[src/rtl/servo_pwm_decoder.sv]
`default_nettype none
// ---------------------------------------------------------------------------
// servo_pwm_decoder: measures servo PWM high time, returns 12-bit angle | Rev 1.0
// ---------------------------------------------------------------------------
module servo_pwm_decoder #(
  parameter int TICKDIV  = 488,
  parameter int SERVOMIN = 124,
  parameter int SERVOMAX = 543,
  parameter int REVERSED = 0,
  parameter int TIMEOUT  = 8192
) (
  input  logic        clock,
  input  logic        reset,
  input  logic        enable,
  input  logic        pwm_in,
  output logic [11:0] angle,
  output logic        valid,
  output logic        lost,
  output logic        overrange
);

  localparam int          TW      = (TICKDIV > 1) ? $clog2(TICKDIV) : 1;
  localparam int          OW      = $clog2(TIMEOUT + 1);
  localparam logic [11:0] SMIN    = 12'(SERVOMIN);
  localparam logic [11:0] SMAX    = 12'(SERVOMAX);
  localparam logic [12:0] DIVISOR = 13'(SERVOMAX - SERVOMIN);

  typedef enum logic [2:0] {
    IDLE    = 3'd0,
    ARMED   = 3'd1,
    MEASURE = 3'd2,
    DIVIDE  = 3'd3,
    OUTPUT  = 3'd4
  } state_t;

  state_t          state;
  logic            sync1, sync2, level, rise, fall;
  logic [1:0]      fill;
  logic [TW-1:0]   tick_cnt;
  logic [OW-1:0]   to_cnt;
  logic            tick, to_hit;
  logic [11:0]     width, width_inc, rem, dq, quotient;
  logic [3:0]      step;
  logic            clamp_lo, clamp_hi;
  logic [20:0]     dividend;
  logic [12:0]     trial;

  // fill keeps IDLE from trusting the synchroniser until its reset zeros have flushed
  always_ff @(posedge clock or negedge reset) begin
    if (!reset) begin
      sync1 <= 1'b0;
      sync2 <= 1'b0;
      level <= 1'b0;
      rise  <= 1'b0;
      fall  <= 1'b0;
      fill  <= 2'd0;
    end else begin
      sync1 <= pwm_in;
      sync2 <= sync1;
      level <= sync2;
      rise  <= sync2 & ~level;
      fall  <= ~sync2 & level;
      if (fill != 2'd3) fill <= fill + 2'd1;
    end
  end

  assign tick   = (tick_cnt == TW'(TICKDIV - 1));
  assign to_hit = enable && !rise && tick && (to_cnt == OW'(TIMEOUT - 1));

  always_ff @(posedge clock or negedge reset) begin
    if (!reset) begin
      tick_cnt <= '0;
      to_cnt   <= '0;
    end else if (!enable || rise) begin
      tick_cnt <= '0;
      to_cnt   <= '0;
    end else begin
      tick_cnt <= tick ? '0 : tick_cnt + TW'(1);
      if (tick && to_cnt != OW'(TIMEOUT)) to_cnt <= to_cnt + OW'(1);
    end
  end

  // The tick landing on the falling-edge clock is still part of the pulse
  assign width_inc = (tick && width != 12'hFFF) ? width + 12'd1 : width;
  assign dividend  = (width_inc > SMIN) ? 21'(width_inc - SMIN) * 21'd4095 : 21'd0;
  assign trial     = {rem, dq[11]};
  assign quotient  = clamp_hi ? 12'hFFF : dq;

  always_ff @(posedge clock or negedge reset) begin
    if (!reset) begin
      state     <= IDLE;
      width     <= 12'd0;
      rem       <= 12'd0;
      dq        <= 12'd0;
      step      <= 4'd0;
      clamp_lo  <= 1'b0;
      clamp_hi  <= 1'b0;
      angle     <= 12'd0;
      valid     <= 1'b0;
      lost      <= 1'b0;
      overrange <= 1'b0;
    end else begin
      valid <= 1'b0;
      if (!enable) begin
        state <= IDLE;
        width <= 12'd0;
        rem   <= 12'd0;
        dq    <= 12'd0;
        step  <= 4'd0;
      end else if (to_hit) begin
        state <= IDLE;
        lost  <= 1'b1;
      end else begin
        case (state)
          IDLE: begin
            if (fill == 2'd3 && !sync2 && !level) state <= ARMED;
          end
          ARMED: begin
            if (rise) begin
              width <= 12'd0;
              state <= MEASURE;
            end
          end
          MEASURE: begin
            width <= width_inc;
            if (fall) begin
              // Remainder starts with the dividend bits above the 12 quotient bits
              rem      <= {3'b000, dividend[20:12]};
              dq       <= dividend[11:0];
              step     <= 4'd0;
              clamp_lo <= (width_inc <= SMIN);
              clamp_hi <= (width_inc >= SMAX);
              state    <= DIVIDE;
            end
          end
          DIVIDE: begin
            if (trial >= DIVISOR) begin
              rem <= 12'(trial - DIVISOR);
              dq  <= {dq[10:0], 1'b1};
            end else begin
              rem <= trial[11:0];
              dq  <= {dq[10:0], 1'b0};
            end
            step <= step + 4'd1;
            if (step == 4'd11) state <= OUTPUT;
          end
          OUTPUT: begin
            angle     <= (REVERSED != 0) ? 12'd4095 - quotient : quotient;
            overrange <= clamp_lo | clamp_hi;
            valid     <= 1'b1;
            lost      <= 1'b0;
            state     <= ARMED;
          end
          default: state <= IDLE;
        endcase
      end
    end
  end

endmodule
`default_nettype wire

[config.mk]
export PLATFORM = asap7
export DESIGN_NAME = servo_pwm_decoder
export DESIGN_NICKNAME = d
export VERILOG_FILES = /design/src/rtl/servo_pwm_decoder.sv
export SDC_FILE = /design/constraint.sdc
export NUM_CORES = 1
export LEC_CHECK = 0
export BUFFER_PORTS_ARGS = -buffer_cell BUFx2_ASAP7_75t_R
export CAP_MARGIN = 10
export CORE_ASPECT_RATIO = 0.5
export CORE_MARGIN = 1.5
export CORE_UTILIZATION = 64
export CORNER = TC
export CTS_BUF_LIST = BUFx16f_ASAP7_75t_R
export CTS_CLUSTER_DIAMETER = 8
export DETAILED_ROUTE_END_ITERATION = 7
export GPL_ROUTABILITY_DRIVEN = 0
export PLACE_DENSITY = 0.92
export SLEW_MARGIN = 20
export SYNTH_ARGS = -nofsm -noshare
export SYNTH_HDL_FRONTEND = slang
export SYNTH_SLANG_ARGS = --single-unit
[constraint.sdc]
# times in ps, capacitances in fF
create_clock -name clock -period 1450 [get_ports clock]
set_clock_uncertainty 20 [all_clocks]
set_input_delay 145 -clock clock [delete_from_list [all_inputs] [get_ports clock]]
set_output_delay 145 -clock clock [all_outputs]
set_load 10 [all_outputs]
==> impl_metrics.py, run 1 <==
metrics = {
    "drt": {
        "top_layer": "M6",
        "drtPass1Iterations": 4,
        "m2_length_um": 788,
        "wl_m4_um": 336,
        "drt-total-wl_um": 2430,
        "dr_wl_m3_um": 1260,
        "viasPerCell": 7.81,
        "first_iter_violations": 276,
        "num_vias": 8931,
        "ant_nets": 0,
        "wire_per_inst_um": 2.13,
        "drc": 0,
    },
    "timing": {
        "rsz0062_at_grt": "no",
        "fin_ws_ps": 199,
        "fmaxAchievable_mhz": 800,
        "hold_slack_ps": 27.5,
        "tightest_slew_ps": 170,
        "tns_ps": 0,
        "maxSlewHeadroom_pct": 47.0,
        "setup_viol": 0,
        "period_share_pct": 86.2,
        "period_minus_slack_ps": 1251,
        "hold_viol": 0,
        "slew_viol_final": 0,
    },
    "final_layout": {
        "area_growth_syn_to_layout_pct": 5.67,
        "nets": 1131,
        "drive_gt1_share_pct": 26.5,
        "antenna_cells": 0,
        "nFillCells": 781,
    },
    "clocking": {
        "cts_made_buffers": 9,
        "cts_tree": "built",
        "root_buffer": "BUFx16f",
        "cts_resized": 0,
        "post-cts-setup-buffer-count": 0,
        "clock-sinks": 90,
        "hold_buffers": 0,
        "cts.clk_slew.worst_paths_ps": 12,
        "insertion_delay_ps": 53,
        "htreeDepth": 3,
        "clk_path_buf_depth": 2,
    },
    "placement": {
        "place_ws_ps": 215,
        "post-dp-hpwl_um": 1940,
        "port_buffers": 18,
    },
    "global_routing": {
        "grt_pass1_wl_um": 4010,
        "grt_overflow_total": 0,
        "grt_max_degree": 53,
        "first_global_vias": 8206,
        "grt.total_usage_pct": 10.2,
    },
    "logic_synthesis": {
        "ys_seq_area_share_pct": 26.7,
        "synth_area_um2": 128,
        "yosys_warnings": 1,
        "yosysUniqueCellTypes": 41,
        "synth_area_leaders": "DFFASRHQNx1, FAx1, XNOR2x2",
        "syn_inst": 994,
        "post-synth-top-count-cell": "INVx1",
        "synthTopCellsByCount": "INVx1, DFFASRHQNx1, XNOR2x2",
        "ys_ff_latch": 90,
        "yosys.area.top_type": "DFFASRHQNx1",
        "async_flop_share_pct": 100,
        "synth_top_area_share_pct": 26.7,
        "syn_area_per_cell_um2": 0.128,
        "ys.flop_type": "DFFASRHQNx1",
    },
    "power": {
        "power_density_mw_per_mm2": 2920,
        "p_leak_nw": 119,
        "peakVddDrop_v": 0.00196,
    },
    "worst_setup_path": {
        "cp-endpoint": "rem[8]$_DFFE_PN0P_",
        "r2r_start": "width[3]$_DFFE_PN0P_",
        "r2r_cells": 25,
        "r2r_slack_ps": 199,
        "critPathKind": "register to register",
        "worstPathArrival_ps": 1274,
        "path_buf_inv": 4,
        "start_kind": "register",
        "path_depth": 25,
        "cp_slowest_cell": "FAx1",
        "max_stage_delay_ps": 125,
        "cp_top_family": "simple AND/OR/NAND/NOR gates",
        "crit_fanout": 17,
        "r2r_end": "rem[8]$_DFFE_PN0P_",
        "crit_start": "width[3]$_DFFE_PN0P_",
        "crit_path_end_kind": "register",
        "critPathRequiredTime_ps": 1473,
    },
    "floorplanning": {
        "num_rows": 36,
        "fp.dieW_um": 23.0,
        "coreArea_um2": 194,
        "start_util_pct": 65.9,
        "io_pins": 19,
        "fp.dieArea_um2": 298,
        "die_h_um": 13.0,
    },
    "hold_path": {
        "hold_depth": 1,
        "hold_path.class": "register to register",
    },
    "run_status": {
        "status": "finished clean",
    },
    "job": {
        "maxCapViolCount": 0,
    },
}
## report_power, final
group	switching [mW]	internal, mW
clock	0.0323	0.0446
combinational	0.121	0.119
sequential	0.0126	0.0639
total	0.166	0.228
## layout make-up
cell class | count | area [um2] | share of cell area, %
clock buffer | 9 | 2.89 | 2.14
tap | 72 | 2.10 | 1.56
timing repair buffer | 19 | 1.41 | 1.05
inverter | 172 | 7.54 | 5.59
multi-input combinational | 685 | 82.4 | 61.1
tie | 90 | 3.94 | 2.92
clock inverter | 7 | 0.569 | 0.421
sequential | 90 | 34.1 | 25.3
## per-stage QoR
step | instance area [um2] | std cells | util [%] | total power, mW
after floorplan | 132 | 1083 | - | 0.294
after global placement | 131 | 1128 | 67.9 | 0.311
after detailed placement | 131 | 1128 | 67.9 | 0.316
after CTS | 135 | 1144 | 69.7 | 0.393
after global routing | 135 | 1144 | 69.7 | 0.406
final | 135 | 1144 | 69.7 | 0.393
## cell families (layout without fill, tap and decap cells)
| family | count (synthesis) | in the layout | share of synthesized area, % |
|---|---|---|---|
| other cells | 1 | 90 | 0.0343 |
| fa+ha+maj | 82 | 82 | 11.9 |
| xor+xnor | 104 | 104 | 13.1 |
| compound gates | 209 | 209 | 18.8 |
| buf+inv | 218 | 207 | 8.73 |
| flops | 90 | 90 | 26.7 |
| simple gates | 290 | 290 | 20.8 |
## flip-flops by register name, summed over array words and instances (netlist names), 2 cells and up
register,flops
angle,12
to_cnt,14
width,12
fill,2
rem,12
step,4
tick_cnt,9
dq,12
state,3
## cells in the final DEF (no fill, tap or decap), types with 14 or more instances in the layout
master	count
OAI21x1	27
OR3x1	48
DFFASRHQNx1	90
NOR2x1	29
XOR2x2	32
INVx1	171
XNOR2x2	71
AO21x1	47
TIEHIx1	90
AND2x2	44
AOI21x1	22
AND3x1	49
OR4x1	16
OA21x2	37
AND4x1	14
BUFx2	17
OR2x2	21
FAx1	60
NAND2x1	48
MAJx2	22
AO32x1	20
## worst min path at each step
stage / start / end / slack, ps
after floorplan: sync1$_DFF_PN0_ / sync2$_DFF_PN0_ / 27
after global placement: sync1$_DFF_PN0_ / sync2$_DFF_PN0_ / 27
after detailed placement: sync1$_DFF_PN0_ / sync2$_DFF_PN0_ / 28
after CTS: sync1$_DFF_PN0_ / sync2$_DFF_PN0_ / 28
after global routing: sync1$_DFF_PN0_ / sync2$_DFF_PN0_ / 27
final: sync1$_DFF_PN0_ / sync2$_DFF_PN0_ / 27
## per-layer routing
layer	vias to the layer above	track usage [%]
M7	-	0
M6	0	0
M5	2	2.07
M4	50	2.12
M3	694	21.6
M2	4939	23.7
M1	3246	-
(Power assumes the default switching activity.)
==> run 2, diff against run 1 <==
--- a/config.mk
+++ b/config.mk
@@ -7,7 +7,6 @@
 export LEC_CHECK = 0
 export BUFFER_PORTS_ARGS = -buffer_cell BUFx2_ASAP7_75t_R
 export CAP_MARGIN = 10
-export CORE_ASPECT_RATIO = 0.5
 export CORE_MARGIN = 1.5
 export CORE_UTILIZATION = 64
 export CORNER = TC
==> constraint.sdc (replaced) <==
# times in ps, capacitances in fF
create_clock -name clock -period 1450 [get_ports clock]
set_clock_uncertainty 20 [all_clocks]
set_input_delay 0 -clock clock [delete_from_list [all_inputs] [get_ports clock]]
set_output_delay 0 -clock clock [all_outputs]
set_load 10 [all_outputs]
==> run 2 against run 1 <==
  * First-iteration DRC count fell by 36%
  * Design area rose by 2.1%
  * Maximum frequency rose by 1.1%
  * Worst hold slack got worse by 20 ps
  * Largest cell class unchanged
  * Register-to-register slack improved by 13 ps
  * Wire length rose by 0.95%
  * Sequential share of layout area fell by 0.52 points
  * Sequential cell count did not move
==> impl_metrics.py, run 2 (synthesis gave the netlist of run 1 again) <==
metrics = {
    "drt": {
        "ant_nets": 0,
        "drc": 0,
        "wire_per_inst_um": 2.07,
        "dr_wl_m3_um": 1340,
        "drtPass1Iterations": 4,
        "first_iter_violations": 178,
        "drt-total-wl_um": 2460,
        "wl_m4_um": 293,
        "viasPerCell": 7.72,
        "m2_length_um": 765,
        "num_vias": 9157,
        "top_layer": "M5",
    },
    "global_routing": {
        "first_global_vias": 8316,
        "grt_max_degree": 67,
        "grt_overflow_total": 0,
        "grt_pass1_wl_um": 3970,
        "grt.total_usage_pct": 9.98,
    },
    "timing": {
        "hold_viol": 0,
        "slew_viol_final": 0,
        "period_minus_slack_ps": 1237,
        "rsz0062_at_grt": "no",
        "setup_viol": 0,
        "fin_ws_ps": 213,
        "maxSlewHeadroom_pct": 30.8,
        "fmaxAchievable_mhz": 808,
        "tns_ps": 0,
        "period_share_pct": 85.3,
        "tightest_slew_ps": 222,
    },
    "worst_setup_path": {
        "critPathKind": "register to register",
        "r2r_end": "rem[8]$_DFFE_PN0P_",
        "cp_common_cell": "MAJx2",
        "crit_path_end_kind": "register",
        "crit_fanout": 17,
        "worstPathArrival_ps": 1262,
        "cp_slowest_cell": "FAx1",
        "start_kind": "register",
        "r2r_cells": 27,
        "r2r_start": "width[3]$_DFFE_PN0P_",
        "max_stage_delay_ps": 118,
        "critPathRequiredTime_ps": 1475,
        "r2r_slack_ps": 213,
    },
    "power": {
        "clkPwrFrac_pct": 20.6,
        "switchingPower_uw": 175,
        "power_density_mw_per_mm2": 2940,
        "p_sw_share_pct": 43.2,
        "peakVddDrop_v": 0.00164,
        "pwr-share-comb_pct": 60.6,
        "p_int_uw": 230,
        "p_seq_share_pct": 18.8,
        "p_leak_nw": 120,
    },
    "floorplanning": {
        "coreArea_um2": 194,
        "io_pins": 19,
        "fp.dieW_um": 17.1,
        "num_rows": 51,
        "die_h_um": 17.1,
        "start_util_pct": 65.8,
        "fp.dieArea_um2": 293,
    },
    "placement": {
        "post-dp-hpwl_um": 1930,
        "port_buffers": 18,
        "place_ws_ps": 222,
    },
    "clocking": {
        "cts.clk_slew.worst_paths_ps": 19,
        "clk_path_buf_depth": 2,
        "root_buffer": "BUFx16f",
        "cts_made_buffers": 9,
        "cts_tree": "built",
        "insertion_delay_ps": 51,
        "post-cts-setup-buffer-count": 0,
        "hold_buffers": 12,
        "htreeDepth": 3,
        "clock-sinks": 90,
        "cts_resized": 0,
    },
    "job": {
        "maxCapViolCount": 0,
    },
    "final_layout": {
        "nets": 1143,
        "regMostFlops": "to_cnt",
        "final_cell_mix": "INVx1, DFFASRHQNx1, TIEHIx1",
        "layout.cells.most_common": "INVx1",
        "largest_reg_flops": 14,
        "area_growth_syn_to_layout_pct": 7.91,
        "antenna_cells": 0,
        "drive_gt1_share_pct": 27.3,
    },
    "hold_path": {
        "hold_path.class": "input pin to asynchronous set/reset pin",
    },
    "run_status": {
        "status": "finished clean",
    },
}
run 2: layout make-up:
type | count | area [um2]
clock buffer | 9 | 2.89
clock inverter | 7 | 1.68
fill | 827 | 56.3
inverter | 172 | 7.54
multi-input combinational | 685 | 82.4
sequential | 90 | 34.1
tap | 102 | 2.97
tie | 90 | 3.94
timing repair buffer | 31 | 2.29
run 2: worst max-delay path: cells and delay by family (launching register included):
kind / cells / cell delay (ps)
fa+ha+maj: 9 / 430
flops: 1 / 114
xor+xnor: 1 / 50
simple gates: 8 / 321
compound gates: 5 / 191
buf+inv: 4 / 98
run 2: worst max path at each step:
stage          slack [ps]            endpoint                   from
2_1_floorplan         349  rem[8]$_DFFE_PN0P_  tick_cnt[6]$_DFF_PN0_
3_3_place_gp          251  rem[8]$_DFFE_PN0P_   width[3]$_DFFE_PN0P_
3_5_place_dp          222  rem[8]$_DFFE_PN0P_   width[3]$_DFFE_PN0P_
4_1_cts               218  rem[8]$_DFFE_PN0P_   width[3]$_DFFE_PN0P_
5_1_grt               175  rem[8]$_DFFE_PN0P_   width[3]$_DFFE_PN0P_
6_report              213  rem[8]$_DFFE_PN0P_   width[3]$_DFFE_PN0P_
run 2: power groups by stage:
stage | clock (mW) | sequential (mW) | combinational (mW)
after global routing | 0.0860 | 0.0771 | 0.253
after floorplan | 0 | 0.0721 | 0.222
after global placement | 0 | 0.0771 | 0.238
after detailed placement | 0 | 0.0773 | 0.242
final | 0.0835 | 0.0765 | 0.246
after CTS | 0.0837 | 0.0764 | 0.244
run 2: routing by layer:
metal / track usage, % / vias up
M5: 1.86 / 0
M4: 1.74 / 53
M3: 22.1 / 717
M7: 0 / -
M6: 0 / 0
M1: - / 3270
M2: 22.5 / 5117
run 2: per-stage QoR:
step,total power [mW],std cells,hold slack [ps],util [%],area (um2)
finish,0.406,1186,7.24,71.0,138
global route,0.416,1186,13.3,71.0,138
CTS,0.404,1186,8.87,71.0,138
detailed placement,0.319,1158,-14.5,68.2,132
global placement,0.315,1158,-14.5,68.2,132
floorplan,0.294,1083,-41.2,-,132
==> run 3, diff against run 2 <==
--- a/config.mk
+++ b/config.mk
@@ -7,6 +7,7 @@
 export LEC_CHECK = 0
 export BUFFER_PORTS_ARGS = -buffer_cell BUFx2_ASAP7_75t_R
 export CAP_MARGIN = 10
+export CORE_ASPECT_RATIO = 0.5
 export CORE_MARGIN = 1.5
 export CORE_UTILIZATION = 64
 export CORNER = TC
==> run 3 against run 2 <==
  * Critical path depth decreased by 2
  * Sequential cell count unchanged
  * Total power decreased by 2.7%
  * Via count decreased by 0.43%
  * Worst hold slack got worse by 1.0 ps
  * Sequential power about the same
  * Critical endpoint unchanged
  * Largest power group unchanged
==> impl_metrics.py, run 3 (synthesis gave the netlist of run 1 again) <==
metrics = {
    "run_status": {
        "status": "finished clean",
    },
    "timing": {
        "setup_viol": 0,
        "hold_slack_ps": 6.22,
        "slew_viol_final": 0,
        "period_minus_slack_ps": 1253,
        "period_share_pct": 86.4,
        "tightest_slew_ps": 178,
        "maxSlewHeadroom_pct": 44.5,
        "tns_ps": 0,
        "rsz0062_at_grt": "no",
        "fmaxAchievable_mhz": 798,
        "hold_viol": 0,
    },
    "floorplanning": {
        "start_util_pct": 65.9,
        "num_rows": 36,
        "fp.dieW_um": 23.0,
        "coreArea_um2": 194,
        "io_pins": 19,
        "fp.dieArea_um2": 298,
        "die_h_um": 13.0,
    },
    "clocking": {
        "cts_tree": "built",
        "insertion_delay_ps": 54,
        "clk_path_buf_depth": 2,
        "root_buffer": "BUFx16f",
        "post-cts-setup-buffer-count": 0,
        "htreeDepth": 3,
        "cts.clk_slew.worst_paths_ps": 14,
        "clock-sinks": 90,
        "cts_made_buffers": 9,
    },
    "power": {
        "power_density_mw_per_mm2": 2910,
        "peakVddDrop_v": 0.00196,
        "p_leak_nw": 119,
        "p_total_uw": 395,
    },
    "worst_setup_path": {
        "critPathKind": "register to register",
        "start_kind": "register",
        "crit_fanout": 17,
        "r2r_cells": 25,
        "crit_path_end_kind": "register",
        "critPathRequiredTime_ps": 1473,
        "r2r_start": "width[3]$_DFFE_PN0P_",
        "cp_slowest_cell": "FAx1",
        "crit_start": "width[3]$_DFFE_PN0P_",
        "worstPathArrival_ps": 1276,
        "max_stage_delay_ps": 124,
    },
    "global_routing": {
        "grt_max_degree": 53,
        "grt_pass1_wl_um": 4090,
        "first_global_vias": 8314,
        "grt_overflow_total": 0,
        "grt.total_usage_pct": 10.4,
    },
    "final_layout": {
        "largest_reg_flops": 14,
        "drive_gt1_share_pct": 27.3,
        "antenna_cells": 0,
        "layout.cells.most_common": "INVx1",
        "regMostFlops": "to_cnt",
        "final_cell_mix": "INVx1, DFFASRHQNx1, TIEHIx1",
        "area_growth_syn_to_layout_pct": 6.36,
        "nets": 1143,
        "nFillCells": 780,
    },
    "drt": {
        "wire_per_inst_um": 2.16,
        "first_iter_violations": 235,
        "ant_nets": 0,
        "num_vias": 9118,
        "viasPerCell": 7.89,
        "drt-total-wl_um": 2500,
        "drtPass1Iterations": 4,
        "drc": 0,
    },
    "hold_path": {
        "hold_path.class": "input pin to asynchronous set/reset pin",
    },
    "placement": {
        "post-dp-hpwl_um": 1940,
        "port_buffers": 18,
    },
    "job": {
        "maxCapViolCount": 0,
    },
}
run 3: final cells by class:
class                           instances  area, um2  area share [%]
Clock buffer                            9       2.89            2.13
Clock inverter                          7      0.569           0.419
Inverter                              172       7.54            5.55
Multi-Input combinational cell        685       82.4            60.7
Sequential cell                        90       34.1            25.1
Tap cell                               72       2.10            1.55
Tie cell                               90       3.94            2.90
Timing Repair Buffer                   31       2.29            1.69
run 3: path summary, 6_finish.rpt:
kind,endpoint,slack (ps)
max reg2reg,rem[8]$_DFFE_PN0P_,197
max,rem[8]$_DFFE_PN0P_,197
min reg2reg,sync2$_DFF_PN0_,27
max in group asynchronous,width[6]$_DFFE_PN0P_,1343
min,fill[1]$_DFFE_PN0P_,6
min in group clock,dq[7]$_DFFE_PN0P_,9
run 3: power breakdown:
group	switching [mW]	internal, mW
registers	0.0126	0.0639
logic	0.121	0.119
clock network	0.0327	0.0446
run 3: routing by layer:
layer	wire [um]	GRT usage, %
M2	804	23.7
M3	1300	22.3
M4	352	2.45
M5	43	2.10
M6	0	0
M7	0	0
run 3: through the flow:
stage	setup WS, ps	util (%)	std cells	cell area [um2]
global route	167	70.1	1156	136
finish	197	70.1	1156	136
global placement	248	67.9	1128	131
CTS	208	70.1	1156	136
floorplan	349	-	1083	132
detailed placement	215	67.9	1128	131
run 3: critical path: cells and delay by family (launching register included):
family / cells / cell delay [ps]
AO/OA/AOI/OAI: 6 / 219
XOR/XNOR: 3 / 138
adder cells (fa/ha/maj): 4 / 318
buffers and inverters: 4 / 98
flip-flops: 1 / 117
AND/OR/NAND/NOR: 8 / 324
run 3: what timing repair did:
item | CTS | global route
hold endpoints to repair | 43 | 0
resized for setup | 0 | 0
hold buffers | 12 | 0
